`src/rtl/uart_rx_pkg.sv`:
```
// Shared types and constants for the UART receive controller.
package uart_rx_pkg;

   typedef enum logic [1:0] {
      DISABLED = 2'd0,
      ACTIVE   = 2'd1,
      FLUSH    = 2'd2
   } rx_ctrl_state_e;

   localparam int ERR_CNT_W = 8;

endpackage

```
`src/rtl/uart_rx_fifo.sv`:
```
// Synchronous FIFO for received bytes. The head is read combinationally.
// Flush empties the FIFO and overrides push and pop in the same cycle.
module uart_rx_fifo #(
   parameter int DEPTH = 8,
   parameter int WIDTH = 8
) (
   input  logic                     clk,
   input  logic                     rst,
   input  logic                     flush,
   input  logic                     push,
   input  logic [WIDTH-1:0]         din,
   input  logic                     pop,
   output logic [WIDTH-1:0]         dout,
   output logic                     full,
   output logic                     empty,
   output logic [$clog2(DEPTH):0]   level
);

   localparam int AW = $clog2(DEPTH);

   logic [WIDTH-1:0] mem [DEPTH];
   logic [AW-1:0]    wr_ptr, rd_ptr;
   logic [AW:0]      cnt;
   logic             do_push, do_pop;

   assign full    = (cnt == (AW+1)'(DEPTH));
   assign empty   = (cnt == '0);
   assign level   = cnt;
   assign dout    = mem[rd_ptr];
   // Guard against misuse: never write past a full FIFO or read an empty one.
   assign do_push = push && !flush && (!full || pop);
   assign do_pop  = pop && !flush && !empty;

   // Storage array. It is not reset because occupancy tracks which entries are valid.
   always_ff @(posedge clk) begin
      if (do_push) mem[wr_ptr] <= din;
   end

   // Pointer and occupancy update. DEPTH is a power of two, so the pointers wrap naturally.
   always_ff @(posedge clk or posedge rst) begin
      if (rst) begin
         wr_ptr <= '0;
         rd_ptr <= '0;
         cnt    <= '0;
      end else if (flush) begin
         wr_ptr <= '0;
         rd_ptr <= '0;
         cnt    <= '0;
      end else begin
         if (do_push) wr_ptr <= wr_ptr + 1'b1;
         if (do_pop)  rd_ptr <= rd_ptr + 1'b1;
         case ({do_push, do_pop})
            2'b10:   cnt <= cnt + 1'b1;
            2'b01:   cnt <= cnt - 1'b1;
            default: cnt <= cnt;
         endcase
      end
   end

endmodule

```
`src/rtl/uart_rx_ctrl.sv`:
```
// Controller for the uart_rx receiver. It contains the sampling divider, the CRC-mode
// latch, the receive FIFO, error and timeout tracking, and interrupt aggregation.
module uart_rx_ctrl import uart_rx_pkg::*; #(
   parameter int DIV_W      = 16,
   parameter int FIFO_DEPTH = 8,
   parameter int TO_TRIGS   = 160
) (
   input  logic                          clk_i,
   input  logic                          rst_i,
   input  logic                          cfg_en_i,
   input  logic [DIV_W-1:0]              cfg_div_i,
   input  logic                          cfg_crc_en_i,
   input  logic                          clear_i,
   output logic                          trigger_o,
   output logic                          crc_en_o,
   input  logic [7:0]                    rx_data_i,
   input  logic                          rx_int_i,
   input  logic                          err_int_i,
   output logic                          m_valid_o,
   output logic [7:0]                    m_data_o,
   input  logic                          m_ready_i,
   output logic [$clog2(FIFO_DEPTH):0]   level_o,
   output logic                          overflow_o,
   output logic [ERR_CNT_W-1:0]          err_cnt_o,
   output logic                          irq_o
);

   localparam int LW = $clog2(FIFO_DEPTH) + 1;
   localparam int TW = $clog2(TO_TRIGS + 1);

   rx_ctrl_state_e       state, state_n;
   logic [DIV_W-1:0]     div_cnt, div_max;
   logic                 trig_q, crc_q, ovf_q, to_flag, irq_q;
   logic [ERR_CNT_W-1:0] err_q;
   logic [TW-1:0]        to_cnt;
   logic [LW-1:0]        level;
   logic                 active, do_clear, run, push, pop, full, empty;

   assign active    = (state == ACTIVE);
   // A clear takes effect at once: in the clear_i cycle itself, and again during FLUSH.
   assign do_clear  = clear_i || (state == FLUSH);
   // The divider runs only while the FSM stays ACTIVE. This stops a stale pulse from
   // leaking into the first cycle after leaving ACTIVE.
   assign run       = active && (state_n == ACTIVE);
   assign div_max   = (cfg_div_i == '0) ? DIV_W'(1) : cfg_div_i;
   assign pop       = m_valid_o && m_ready_i;
   assign push      = active && rx_int_i && !clear_i && (!full || pop);

   assign trigger_o  = trig_q;
   assign crc_en_o   = crc_q;
   assign m_valid_o  = !empty;
   assign level_o    = level;
   assign overflow_o = ovf_q;
   assign err_cnt_o  = err_q;
   assign irq_o      = irq_q;

   // State register.
   always_ff @(posedge clk_i or posedge rst_i) begin
      if (rst_i) state <= DISABLED;
      else       state <= state_n;
   end

   // Next-state logic. In ACTIVE, clear wins over disable so a clear request is never lost.
   always_comb begin
      state_n = state;
      unique case (state)
         DISABLED: if (!clear_i && cfg_en_i) state_n = ACTIVE;
         ACTIVE: begin
            if (clear_i)        state_n = FLUSH;
            else if (!cfg_en_i) state_n = DISABLED;
         end
         FLUSH:    state_n = cfg_en_i ? ACTIVE : DISABLED;
         default:  state_n = DISABLED;
      endcase
   end

   // Sampling divider. It wraps silently if the period shrinks below the current count.
   always_ff @(posedge clk_i or posedge rst_i) begin
      if (rst_i) begin
         div_cnt <= '0;
         trig_q  <= 1'b0;
      end else if (!run) begin
         div_cnt <= '0;
         trig_q  <= 1'b0;
      end else if (div_cnt == div_max - 1'b1) begin
         div_cnt <= '0;
         trig_q  <= 1'b1;
      end else if (div_cnt >= div_max) begin
         div_cnt <= '0;
         trig_q  <= 1'b0;
      end else begin
         div_cnt <= div_cnt + 1'b1;
         trig_q  <= 1'b0;
      end
   end

   // CRC mode tracks the request only while disabled, so it stays frozen for a whole session.
   always_ff @(posedge clk_i or posedge rst_i) begin
      if (rst_i)                 crc_q <= 1'b0;
      else if (state == DISABLED) crc_q <= cfg_crc_en_i;
   end

   // Sticky overflow flag and saturating error counter.
   always_ff @(posedge clk_i or posedge rst_i) begin
      if (rst_i) begin
         ovf_q <= 1'b0;
         err_q <= '0;
      end else if (do_clear) begin
         ovf_q <= 1'b0;
         err_q <= '0;
      end else begin
         if (active && rx_int_i && full && !pop) ovf_q <= 1'b1;
         if (active && err_int_i && (err_q != '1)) err_q <= err_q + 1'b1;
      end
   end

   // Receive-idle timeout. It counts triggers while bytes sit unread and no new byte arrives.
   always_ff @(posedge clk_i or posedge rst_i) begin
      if (rst_i) begin
         to_cnt  <= '0;
         to_flag <= 1'b0;
      end else if (do_clear || empty || push) begin
         to_cnt <= '0;
         if (do_clear || empty) to_flag <= 1'b0;
      end else if (trig_q && (to_cnt != TW'(TO_TRIGS))) begin
         to_cnt <= to_cnt + 1'b1;
         if (to_cnt == TW'(TO_TRIGS - 1)) to_flag <= 1'b1;
      end
   end

   // Registered interrupt built from the already-registered status.
   always_ff @(posedge clk_i or posedge rst_i) begin
      if (rst_i) irq_q <= 1'b0;
      else       irq_q <= (level >= LW'(FIFO_DEPTH / 2)) | to_flag | ovf_q | (err_q != '0);
   end

   uart_rx_fifo #(
      .DEPTH (FIFO_DEPTH),
      .WIDTH (8)
   ) u_fifo (
      .clk   (clk_i),
      .rst   (rst_i),
      .flush (do_clear),
      .push  (push),
      .din   (rx_data_i),
      .pop   (pop),
      .dout  (m_data_o),
      .full  (full),
      .empty (empty),
      .level (level)
   );

endmodule

```
`config.mk`:
```
export PLATFORM = ihp-sg13g2
export DESIGN_NAME = uart_rx_ctrl
export DESIGN_NICKNAME = d
export VERILOG_FILES = /design/src/rtl/uart_rx_pkg.sv /design/src/rtl/uart_rx_fifo.sv /design/src/rtl/uart_rx_ctrl.sv
export SDC_FILE = /design/constraint.sdc
export NUM_CORES = 1
export LEC_CHECK = 0
export BUFFER_PORTS_ARGS = -buffer_cell sg13g2_buf_2
export CORE_UTILIZATION = 45
export CTS_CLUSTER_DIAMETER = 30
export DETAILED_ROUTE_END_ITERATION = 10
export SLEW_MARGIN = 40
export SYNTH_ARGS = -nofsm -noshare
export SYNTH_HDL_FRONTEND = slang
export SYNTH_SLANG_ARGS = --single-unit
```
`constraint.sdc`:
```
create_clock -name clk_i -period 2.3 [get_ports clk_i]
set_input_delay 0.23 -clock clk_i [delete_from_list [all_inputs] [get_ports clk_i]]
set_output_delay 0.23 -clock clk_i [all_outputs]
set_load 0.005 [all_outputs]
```
# == Word-level counts from Yosys, hierarchy flattened ==
# Memory sizes are Yosys's and may differ from the RTL's.
# Cells that the tools add are included.
# W data, S select, Z words.
# classes
n_addsub,8
n_bitwise,3
magnitude_cmp,2
div_mod_pow,0
shifts,0
reduce_logical,36
mul,0
muxes,29
eq_ne,11
# ops
cell,count
$mux W16,4
$mux W8,4
$add A16 B1 Y16 const B,1
$add A8 B1 Y8 const B,2
$eq A16 B16 Y1,1
$ge A16 B16 Y1,1
$logic_not A16 Y1,1
$ne A8 B8 Y1 const B,2
$sub A16 B1 Y16 const B,1
$logic_and A1 B1 Y1,15
$mux W3,4
$reduce_bool A2 Y1,6
$mux W1,11
$eq A8 B8 Y1 const B,1
$pmux W4 S2,1
$reduce_bool A8 Y1,1
$add A3 B1 Y3 const B,2
$eq A2 B1 Y1 const B,3
$mux W2,3
$pmux W2 S3,1
$logic_not A1 Y1,5
$add A4 B1 Y4 const B,1
$eq A2 B2 Y1 const B,2
$eq A4 B4 Y1 const B,1
10 further kinds,15
# word_totals
romBits,0
latch_bits,0
ff_bits,49
ram_bits,64
out_inout_bits,25
memories,1
wordCells,102
# mem_list
name,depth,width,read_ports,rd_clocked_by_memory_dff,wr,line_no,source
u_fifo.mem,8,8,1,0,1,uart_rx_fifo.sv:21,logic [WIDTH-1:0] mem [DEPTH];

# == Depth between registers and ports, before layout ==
# Gate-level depths: netlist (run 1).
# logic_depth
depth_word,10
ltp_mapped,10

# == By module ==
# From an unflattened synthesis (run 1), not the netlist that was laid out.
# hier_totals
hier_cells,566
hier_area_um2,11281.8
# modules_own_cells
module,area_each_um2,instances,cells_per_inst,seq_area_each_um2
uart_rx_fifo,6446.5,1,249,3625.2
uart_rx_ctrl,4835.3,1,317,1910.6

# == Worst setup path before layout (run 1) ==
# Ideal clock, no wire load.
# synth_timing
path_kind,input -> register
startpoint,input port cfg_div_i[5]
endpoint,register trig_q (netlist: trigger_o)
slack_ps,572
required_time_ps,2180
arrival_time_ps,1607
setup_time_ps,120
stages,9
cell_sequence,buf_8 -> nor4_2 -> nand3_1 -> nor4_2 -> mux2_1 -> nor4_1 -> and4_1 -> buf_8 -> and4_1
# synth_via
elab_chain_cells,6
# synth_rtl
element,line_no,source
"start, declared",uart_rx_ctrl.sv:11,"input logic [DIV_W-1:0] cfg_div_i,"
$logic_not A16 Y1,uart_rx_ctrl.sv:45,assign div_max = (cfg_div_i == '0) ? DIV_W'(1) : cfg_div_i;
$mux W16 (*),uart_rx_ctrl.sv:45,
$sub A16 B1 Y16 (*),uart_rx_ctrl.sv:85,end else if (div_cnt == div_max - 1'b1) begin
$eq A16 B16 Y1 (*),uart_rx_ctrl.sv:85,
$mux W1 (*),uart_rx_ctrl.sv:85,
$mux W1 (*),uart_rx_ctrl.sv:82,end else if (!run) begin
"end signal, assigned",uart_rx_ctrl.sv:81,trig_q <= 1'b0;
"end signal, assigned",uart_rx_ctrl.sv:84,trig_q <= 1'b0;
"end signal, assigned",uart_rx_ctrl.sv:87,trig_q <= 1'b1;
"end, declared",uart_rx_ctrl.sv:33,"logic trig_q, crc_q, ovf_q, to_flag, irq_q;"
# Mark *: on every way between the ends. The rest lies on a longest branch, timed or not.
# A chain may end at the register's enable or synchronous reset.

# == Worst setup path after layout (run 1) ==
# layout_timing
startpoint,register u_fifo.rd_ptr[0]
endpoint,output port m_data_o[7]
# layout_via
elab_chain_cells,1
# layout_rtl
element,line_no,source
"start, declared",uart_rx_fifo.sv:22,"logic [AW-1:0] wr_ptr, rd_ptr;"
"start signal, assigned",uart_rx_fifo.sv:51,if (do_pop) rd_ptr <= rd_ptr + 1'b1;
$mem_v2 Z8 W8,--,
"end, declared",uart_rx_ctrl.sv:20,"output logic [7:0] m_data_o,"
# Every way passes these cells.

==> results of run 1 <==
layout make-up:
type | instances | area [um^2]
Fill cell | 1292 | 10900
Sequential cell | 113 | 5540
Multi-Input combinational cell | 410 | 5370
Clock buffer | 49 | 1500
Timing Repair Buffer | 89 | 753
Tie cell | 64 | 464
Inverter | 20 | 109
Clock inverter | 15 | 81.6
kinds of logic after synthesis:
family	Yosys count
flops	113
xor+xnor	48
mux	95
buf+inv	70
simple gates	219
compound gates	48
other cells	1
state kept, by name (all words and copies together), names as in the netlist, 2 cells and up:
register / cells
err_cnt_o: 8
to_cnt: 8
u_fifo.mem: 64
u_fifo.rd_ptr: 3
state: 2
div_cnt: 16
u_fifo.level: 4
u_fifo.wr_ptr: 3
metal layers:
layer,track usage (%),vias to the layer above,wire (um)
Metal2,18.1,2056,10900
Metal3,10.9,88,8300
Metal5,0,-,0
Metal4,0.185,0,526
Metal1,-,2446,-
through the flow:
| step | instance area (um^2) | hold WS, ns | setup WS [ns] |
|---|---|---|---|
| after floorplan | 11900 | 0.288 | 0.572 |
| after global placement | 12200 | 0.298 | 0.371 |
| after detailed placement | 12200 | 0.303 | 0.318 |
| after CTS | 13800 | 0.0256 | 0.516 |
| after global routing | 13800 | 0.0174 | 0.401 |
| final | 13800 | 0.0432 | 0.546 |
synthesized netlist by cell type, types with 3 or more instances:
| master | instances |
|---|---|
| buf_2 | 7 |
| and4_1 | 6 |
| nor2_1 | 46 |
| nor3_2 | 3 |
| xnor2_1 | 26 |
| nor4_1 | 15 |
| and3_1 | 5 |
| mux4_1 | 16 |
| buf_1 | 38 |
| or3_1 | 3 |
| nand2_1 | 30 |
| a221oi_1 | 3 |
| nand3b_1 | 5 |
| nand2b_1 | 20 |
| xor2_1 | 22 |
| and2_1 | 7 |
| a22oi_1 | 3 |
| o21ai_1 | 18 |
| nor3_1 | 11 |
| a21oi_1 | 21 |
| mux2_1 | 79 |
| dfrbpq_1 | 113 |
| inv_1 | 20 |
| nand3_1 | 24 |
| or2_1 | 4 |
| nor4_2 | 13 |
| nor2b_1 | 17 |
| nand4_1 | 10 |
power breakdown:
part	switching (mW)	internal, mW	total (mW)
Clock	0.794	2.08	2.87
Sequential	0.0391	2.77	2.80
Combinational	0.172	0.241	0.413
worst max-delay path by stage:
stage / start / end / slack (ns) / depth (start not counted)
finish: u_fifo.rd_ptr[0] / m_data_o[7] / 0.55 / 4
detailed placement: cfg_div_i[5] / trigger_o / 0.32 / 9
global placement: cfg_div_i[5] / trigger_o / 0.37 / 9
floorplan: cfg_div_i[5] / trigger_o / 0.57 / 9
global route: div_cnt[0] / div_cnt[15] / 0.40 / 7
CTS: u_fifo.rd_ptr[0] / m_data_o[7] / 0.52 / 4
critical path, stage by stage (launching register included):
cell and delay [ns]:
dfrbpq_1 0.36, buf_1 0.30, mux4_1 0.31, mux2_1 0.12, buf_2 0.08
==> out/metrics.yaml, run 1 <==
dp.cells: 696
drive_gt1_share_pct: 16.4
synth_compound_gate_area_share_pct: 4.09
synth_area_um2: 11500
cp_data_arrival_time_ns: 1.52
cts_resized: 0
synthMuxAreaShare_pct: 17.8
taps: 0
failed_checks: "fanout limit"
hp-start: "cfg_en_i"
holdBufCountCts: 0
syn_to_final_growth_pct: 20.3
fmax_ghz: 0.570
ant_nets: 0
synth_ff_type: "dfrbpq_1"
avgRoutedWirePerCell_um: 25.9
whs_path_depth: 2
instances_no_fill: 760
layout_common_cells: "dfrbpq_1, mux2_1, tiehi"
dieArea_um2: 37900
synth_cell_types: 34
r2r_setup_slack_ns: 0.57
viasPerCell: 6.04
overflow: 0
ys_ff_latch: 113
postCtsSetupRepairBufs: 0
cap_viol_max_count: 0
worstSetupPathType: "flip-flop to output pin"
initial_utilization_pct: 46.5
n_antenna_cell: 0
drv_slew: 0
ys_seq_area_share_pct: 48.2
synth_area_leaders: "dfrbpq_1, mux2_1, mux4_1"
timing.slew.headroom_pct: 81.8
syn_avg_cell_area_um2: 19.3
synth_top_area_share_pct: 48.2
reg2reg_from: "div_cnt[8]"
whs_endpoint: "state[0]"
grt_max_degree: 17
hpwl_mm: 14.4
synth.largest_area_cell: "dfrbpq_1"
port_buffers: 56
grt_pass1_vias: 4923
antenna_found_initial: 0
num_vias: 4590
min_period_ns: 1.75
dr.pass1.iters: 5
period_share_pct: 76.3
rsz0062_at_grt: "false"
peakVddDrop_v: 0.00754
fin_util_pct: 56.0
ys.warnings.count: 1
wl_mm: 19.7
clock-root-buffer: "buf_8"
final_common_cell: "dfrbpq_1"
setup_viol: 0
cp-start-kind: "flip-flop"
fin_skew_ns: 0.00879
cts_max_level: 5
final_nets: 779
cts.path.max_buffers: 3
clk_latency_ns: 0.36
r2r-end: "div_cnt[4]"
synthXorXnorAreaFrac_pct: 6.07
core_um2: 24700
synth_comb_area_leader: "simple AND/OR/NAND/NOR gates"
cp_max_fo: 7
grt_pass1_wl_mm: 31.6
outcome: "complete, but fails checks"
tightestPinTransition_ns: 0.457
total_power_mw: 6.09
hold_viol: 0
io_pins: 57
endpoint_kind: "output pin"
die_w_um: 195
track_usage_pct: 7.09
cts_buffers: 49
clock_sinks: 113
clk_pin_slew_worst_paths_ns: 0.02
synth_cells: 594
die_height_um: 195
cts_tree: "built"
totalNegativeSetupSlack_ns: 0
drt_first_iter_violations: 238
power.density_nw_per_um2: 441
worst_r2r_path_depth: 8
routabilityCongestion: 0.530
synthSimpleGateAreaFrac_pct: 18.8
power_leakage_nw: 770
min_path_type: "input port to flip-flop"
cp_data_required_time_ns: 2.07
rows: 41
drcViolationCount: 0
drv_fanout: 1
(Power assumes the default switching activity.)
==> inputs of run 2 (changes only) <==
--- a/config.mk
+++ b/config.mk
@@ -9,6 +9,7 @@
 export CORE_UTILIZATION = 45
 export CTS_CLUSTER_DIAMETER = 30
 export DETAILED_ROUTE_END_ITERATION = 10
+export PLACE_DENSITY = 0.67
 export SLEW_MARGIN = 40
 export SYNTH_ARGS = -nofsm -noshare
 export SYNTH_HDL_FRONTEND = slang
==> constraint.sdc (replaced) <==
create_clock -name clk_i -period 1.6 [get_ports clk_i]
set_input_delay 0.16 -clock clk_i [delete_from_list [all_inputs] [get_ports clk_i]]
set_output_delay 0.16 -clock clk_i [all_outputs]
set_load 0.005 [all_outputs]
==> run 2 against run 1 <==
  * The run still ends with fanout limit unresolved
  * Via count is 6.4% higher
  * Setup slack worse by 0.45 ns
  * Design area is 3.7% higher
  * Critical path type unchanged
  * Largest cell class unchanged
  * Cell count is 6.4% higher
  * First-iteration DRC count is 12% higher
  * Total power is 45% higher
  * Sequential power is 44% higher
  * Clock power is 45% higher
  * Combinational power is 54% higher
==> out/metrics.yaml, run 2 (synthesized netlist as in run 1, its figures left out) <==
fmax_ghz: 0.667
clkPwrFrac_pct: 47.1
io_pins: 57
routabilityCongestion: 0.516
initial_utilization_pct: 46.5
overflow: 0
layout_common_cells: "dfrbpq_1, mux2_1, buf_2"
crit_family: "multiplexers"
hpwl_mm: 14.9
peakVddDrop_v: 0.00814
final_common_cell: "dfrbpq_1"
dieArea_um2: 37900
power.density_nw_per_um2: 615
clock-root-buffer: "buf_8"
cp_slowest_cell: "dfrbpq_2"
p_seq_share_pct: 45.6
grt_pass1_vias: 5039
worstSetupPathType: "flip-flop to output pin"
p_comb_share_pct: 7.2
drive_gt1_share_pct: 18.3
port_buffers: 56
drv_slew: 0
syn_to_final_growth_pct: 24.8
totalNegativeSetupSlack_ns: 0
core_um2: 24700
cp_max_fo: 8
dp.cells: 738
cts_max_level: 5
cp_data_required_time_ns: 1.44
dr.pass1.iters: 4
avgRoutedWirePerCell_um: 25.4
failed_checks: "fanout limit"
ant_nets: 0
post-place-ws_ns: -0.0833
startpoint: "u_fifo.rd_ptr[0]"
hold_viol: 0
switchingPower_mw: 1.49
largest_reg_flops: 64
drv_fanout: 1
power_leakage_nw: 751
cp_data_arrival_time_ns: 1.34
cap_viol_max_count: 0
cts_tree: "built"
n_antenna_cell: 0
tightestPinTransition_ns: 0.317
reg2reg_from: "div_cnt[9]"
cp_slowest_stage_delay_ns: 0.28
track_usage_pct: 7.37
die_w_um: 195
cts_buffers: 49
swShare_pct: 16.9
hp-start: "rx_data_i[3]"
total_power_mw: 8.82
drcViolationCount: 0
grt_max_degree: 17
viasPerCell: 6.04
cts.path.max_buffers: 3
timing.slew.headroom_pct: 87.4
antenna_found_initial: 0
clock_sinks: 113
instances_no_fill: 809
crit_buf_inv: 2
taps: 0
clk_pin_slew_worst_paths_ns: 0.02
setup_viol: 0
rsz0062_at_grt: "true"
final_nets: 828
clk_latency_ns: 0.37
endpoint_kind: "output pin"
crit_chain: "buf_4, mux4_1, mux2_1, buf_2"
period_share_pct: 93.8
fin_skew_ns: 0.0132
min_period_ns: 1.50
grt_pass1_wl_mm: 32.8
rows: 41
reg_top3: "u_fifo.mem x64, div_cnt x16"
largest-register: "u_fifo.mem"
wl_mm: 20.6
outcome: "complete, but fails checks"
cp-start-kind: "flip-flop"
p_int_mw: 7.33
num_vias: 4883
worst_slack_ns: 0.0998
min_path_type: "input port to flip-flop"
die_height_um: 195
drt_first_iter_violations: 266
[run 2: cell types whose count changed in the layout (fill, tap and decap cells not counted), moves of 3 or more]
cell / delta
buf_4: +5
buf_2: +8
dlygate4sd3_1: +3
buf_1: +31
[run 2: layout make-up]
class / instances / area (um^2)
clock buffer: 49 / 1500
tie: 64 / 464
sequential: 113 / 5540
clock inverter: 15 / 81.6
multi-input combinational: 410 / 5410
fill: 1245 / 10400
timing repair buffer: 138 / 1220
inverter: 20 / 109
[run 2: final timing paths]
path,slack [ns],endpoint,depth (start not counted)
max reg2reg,0.14,div_cnt[2],8
max,0.1,m_data_o[3],4
max in group asynchronous,1.06,u_fifo.level[1],4
min in group asynchronous,0.07,div_cnt[7],2
min,0.04,u_fifo.mem[7][3],2
min reg2reg,0.32,u_fifo.mem[3][0],1
[run 2: power by group through the flow]
stage	logic [mW]	registers, mW	clock network, mW
after detailed placement	0.633	4.05	0
after global placement	0.627	4.05	0
after global routing	0.696	4.03	4.36
final	0.637	4.02	4.16
after CTS	0.641	4.02	4.20
after floorplan	0.449	4.03	0
[run 2: metal layers]
layer / wire length [um] / GRT usage, % / vias to the layer above
Metal1: - / - / 2540
Metal2: 11200 / 18.8 / 2231
Metal3: 8770 / 11.3 / 112
Metal4: 627 / 0.185 / 0
Metal5: 0 / 0 / -
[run 2: repair_timing]
action,4_1_cts,5_1_grt
hold buffers,3,0
gates resized for setup,1,6
endpoints found under the setup margin,3,32
endpoints found under the hold margin,4,0
setup buffers,0,4
pin swaps,0,3
[run 2: per-stage QoR]
| step | hold WS, ns | util, % | cell area, um^2 |
|---|---|---|---|
| after floorplan | 0.247 | - | 12000 |
| after global placement | 0.297 | 51.1 | 12600 |
| after detailed placement | 0.303 | 51.1 | 12600 |
| after CTS | 0.00826 | 57.7 | 14200 |
| after global routing | 0.0197 | 58.0 | 14300 |
| final | 0.0415 | 58.0 | 14300 |
==> inputs of run 3 (changes only) <==
--- a/config.mk
+++ b/config.mk
@@ -6,6 +6,8 @@
 export NUM_CORES = 1
 export LEC_CHECK = 0
 export BUFFER_PORTS_ARGS = -buffer_cell sg13g2_buf_2
+export CORE_ASPECT_RATIO = 0.75
+export CORE_MARGIN = 22
 export CORE_UTILIZATION = 45
 export CTS_CLUSTER_DIAMETER = 30
 export DETAILED_ROUTE_END_ITERATION = 10
==> run 3 against run 2 <==
  * The run still ends with fanout limit unresolved
  * Utilization shrank 0.70 points
  * Sequential share of layout area fell by 0.14 points
  * Critical path depth rose by 5
  * Hold slack gained 0.0043 ns
  * Highest routed layer unchanged
  * Largest cell class unchanged
==> out/metrics.yaml, run 3 (synthesized netlist as in run 1, its figures left out) <==
viasPerCell: 5.96
worst_slack_ns: 0.0786
endpoint_kind: "flip-flop"
drv_slew: 0
worst_r2r_path_depth: 9
final_nets: 833
cts_buffers: 49
r2r-end: "div_cnt[1]"
cp_data_required_time_ns: 1.83
grt_pass1_vias: 5147
cts_max_level: 5
power.density_nw_per_um2: 613
wl_mm: 21.4
whs_path_depth: 2
rows: 36
taps: 0
min_period_ns: 1.52
cp-start-kind: "flip-flop"
clk_pin_slew_worst_paths_ns: 0.02
final_common_cell: "dfrbpq_1"
cts.path.max_buffers: 3
cp_slowest_cell: "and4_2"
port_buffers: 56
cp_data_arrival_time_ns: 1.76
peakVddDrop_v: 0.0235
overflow: 0
reg_top3: "u_fifo.mem x64, div_cnt x16"
min_path_type: "input port to flip-flop"
multi_input_area_um2: 5410
clk_latency_ns: 0.37
power_leakage_nw: 763
dr.pass1.iters: 5
cp_max_fo: 6
drcViolationCount: 0
ant_nets: 0
period_share_pct: 95.1
initial_utilization_pct: 45.8
fmax_ghz: 0.657
failed_checks: "fanout limit"
num_vias: 4851
avgRoutedWirePerCell_um: 26.2
hpwl_mm: 15.7
nFillCells: 1325
n_antenna_cell: 0
fin_skew_ns: 0.00705
largest_reg_flops: 64
post-place-ws_ns: -0.110
seqCellArea_um2: 5540
reg2reg_from: "div_cnt[4]"
r2r_setup_slack_ns: 0.08
outcome: "complete, but fails checks"
hold_viol: 0
io_pins: 57
grt_max_degree: 17
setup_viol: 0
cts_tree: "built"
crit_chain: "nor2b_1, nand3_1, a221oi_1, buf_2, nand4_1, nand4_1, and4_2, buf_1, nor4_1"
drive_gt1_share_pct: 18.4
dieArea_um2: 41700
timing.hold.ws_ns: 0.0459
hp-start: "rx_data_i[3]"
die_height_um: 182
core_um2: 25100
fin_util_pct: 57.3
critical_path.most_common_cell: "nand4_1"
clock_sinks: 113
syn_to_final_growth_pct: 25.2
timing.slew.headroom_pct: 90.3
tightestPinTransition_ns: 0.242
routabilityCongestion: 0.510
drv_fanout: 1
antenna_found_initial: 0
whs_endpoint: "u_fifo.mem[4][3]"
cp_slowest_stage_delay_ns: 0.24
grt_pass1_wl_mm: 33.6
layout_common_cells: "dfrbpq_1, mux2_1, buf_2"
drt_first_iter_violations: 186
worstSetupPathType: "flip-flop to flip-flop"
clock-root-buffer: "buf_8"
cap_viol_max_count: 0
die_w_um: 228
track_usage_pct: 6.95
largest-register: "u_fifo.mem"
run 3: cell types whose count changed in the layout (fill, tap and decap cells not counted), sizes merged:
| cell | change |
|---|---|
| buf | +4 |
| dlygate4sd3 | +1 |
run 3: how the worst max path moves through the flow:
| stage | startpoint | endpoint | slack, ns | cells after the start |
|---|---|---|---|---|
| after floorplan | cfg_div_i[5] | trigger_o | 0.005 | 9 |
| after global placement | cfg_div_i[6] | div_cnt[15] | -0.05 | 11 |
| after detailed placement | cfg_div_i[6] | div_cnt[15] | -0.11 | 10 |
| after CTS | div_cnt[5] | div_cnt[15] | 0.0001 | 9 |
| after global routing | div_cnt[1] | div_cnt[12] | -0.03 | 7 |
| final | div_cnt[4] | div_cnt[1] | 0.08 | 9 |
run 3: worst max-delay path: cells and delay by family, from the launching register on:
kind | cells | cell delay, ns
flops | 1 | 0.21
simple gates | 6 | 0.76
compound gates | 1 | 0.16
buf+inv | 2 | 0.26
run 3: area by class of cell:
class / count / area share, %
Inverter: 20 / 0.757
Tie cell: 64 / 3.23
Multi-Input combinational cell: 410 / 37.7
Clock inverter: 15 / 0.568
Sequential cell: 113 / 38.5
Clock buffer: 49 / 10.5
Timing Repair Buffer: 143 / 8.80
run 3: routing by layer:
metal   track usage, %  vias up  wire [um]
Metal5               0        -          0
Metal4               0        0        392
Metal2            16.6     2215      11200
Metal1               -     2546          -
Metal3            11.7       90       9730
run 3: repair_timing:
item / CTS / global route
endpoints found under the hold margin: 5 / 0
gates resized for setup: 1 / 10
setup endpoints to repair: 2 / 43
setup buffers: 0 / 6
pin swaps: 0 / 4
hold buffers: 4 / 0
run 3: per-stage QoR:
step           instances  TNS, ns  total power [mW]  instance area (um^2)
2_1_floorplan        657        0              4.48                 12000
3_3_place_gp         740   -0.390              4.67                 12600
3_5_place_dp         740    -1.24              4.69                 12600
4_1_cts              808        0              8.84                 14300
5_1_grt              814  -0.0530              9.06                 14400
6_report             814        0              8.81                 14400
run 3: power by group:
| group | internal, mW | switching (mW) |
|---|---|---|
| clock network | 2.98 | 1.16 |
| registers | 3.98 | 0.0505 |
| logic | 0.369 | 0.273 |
| total | 7.33 | 1.48 |
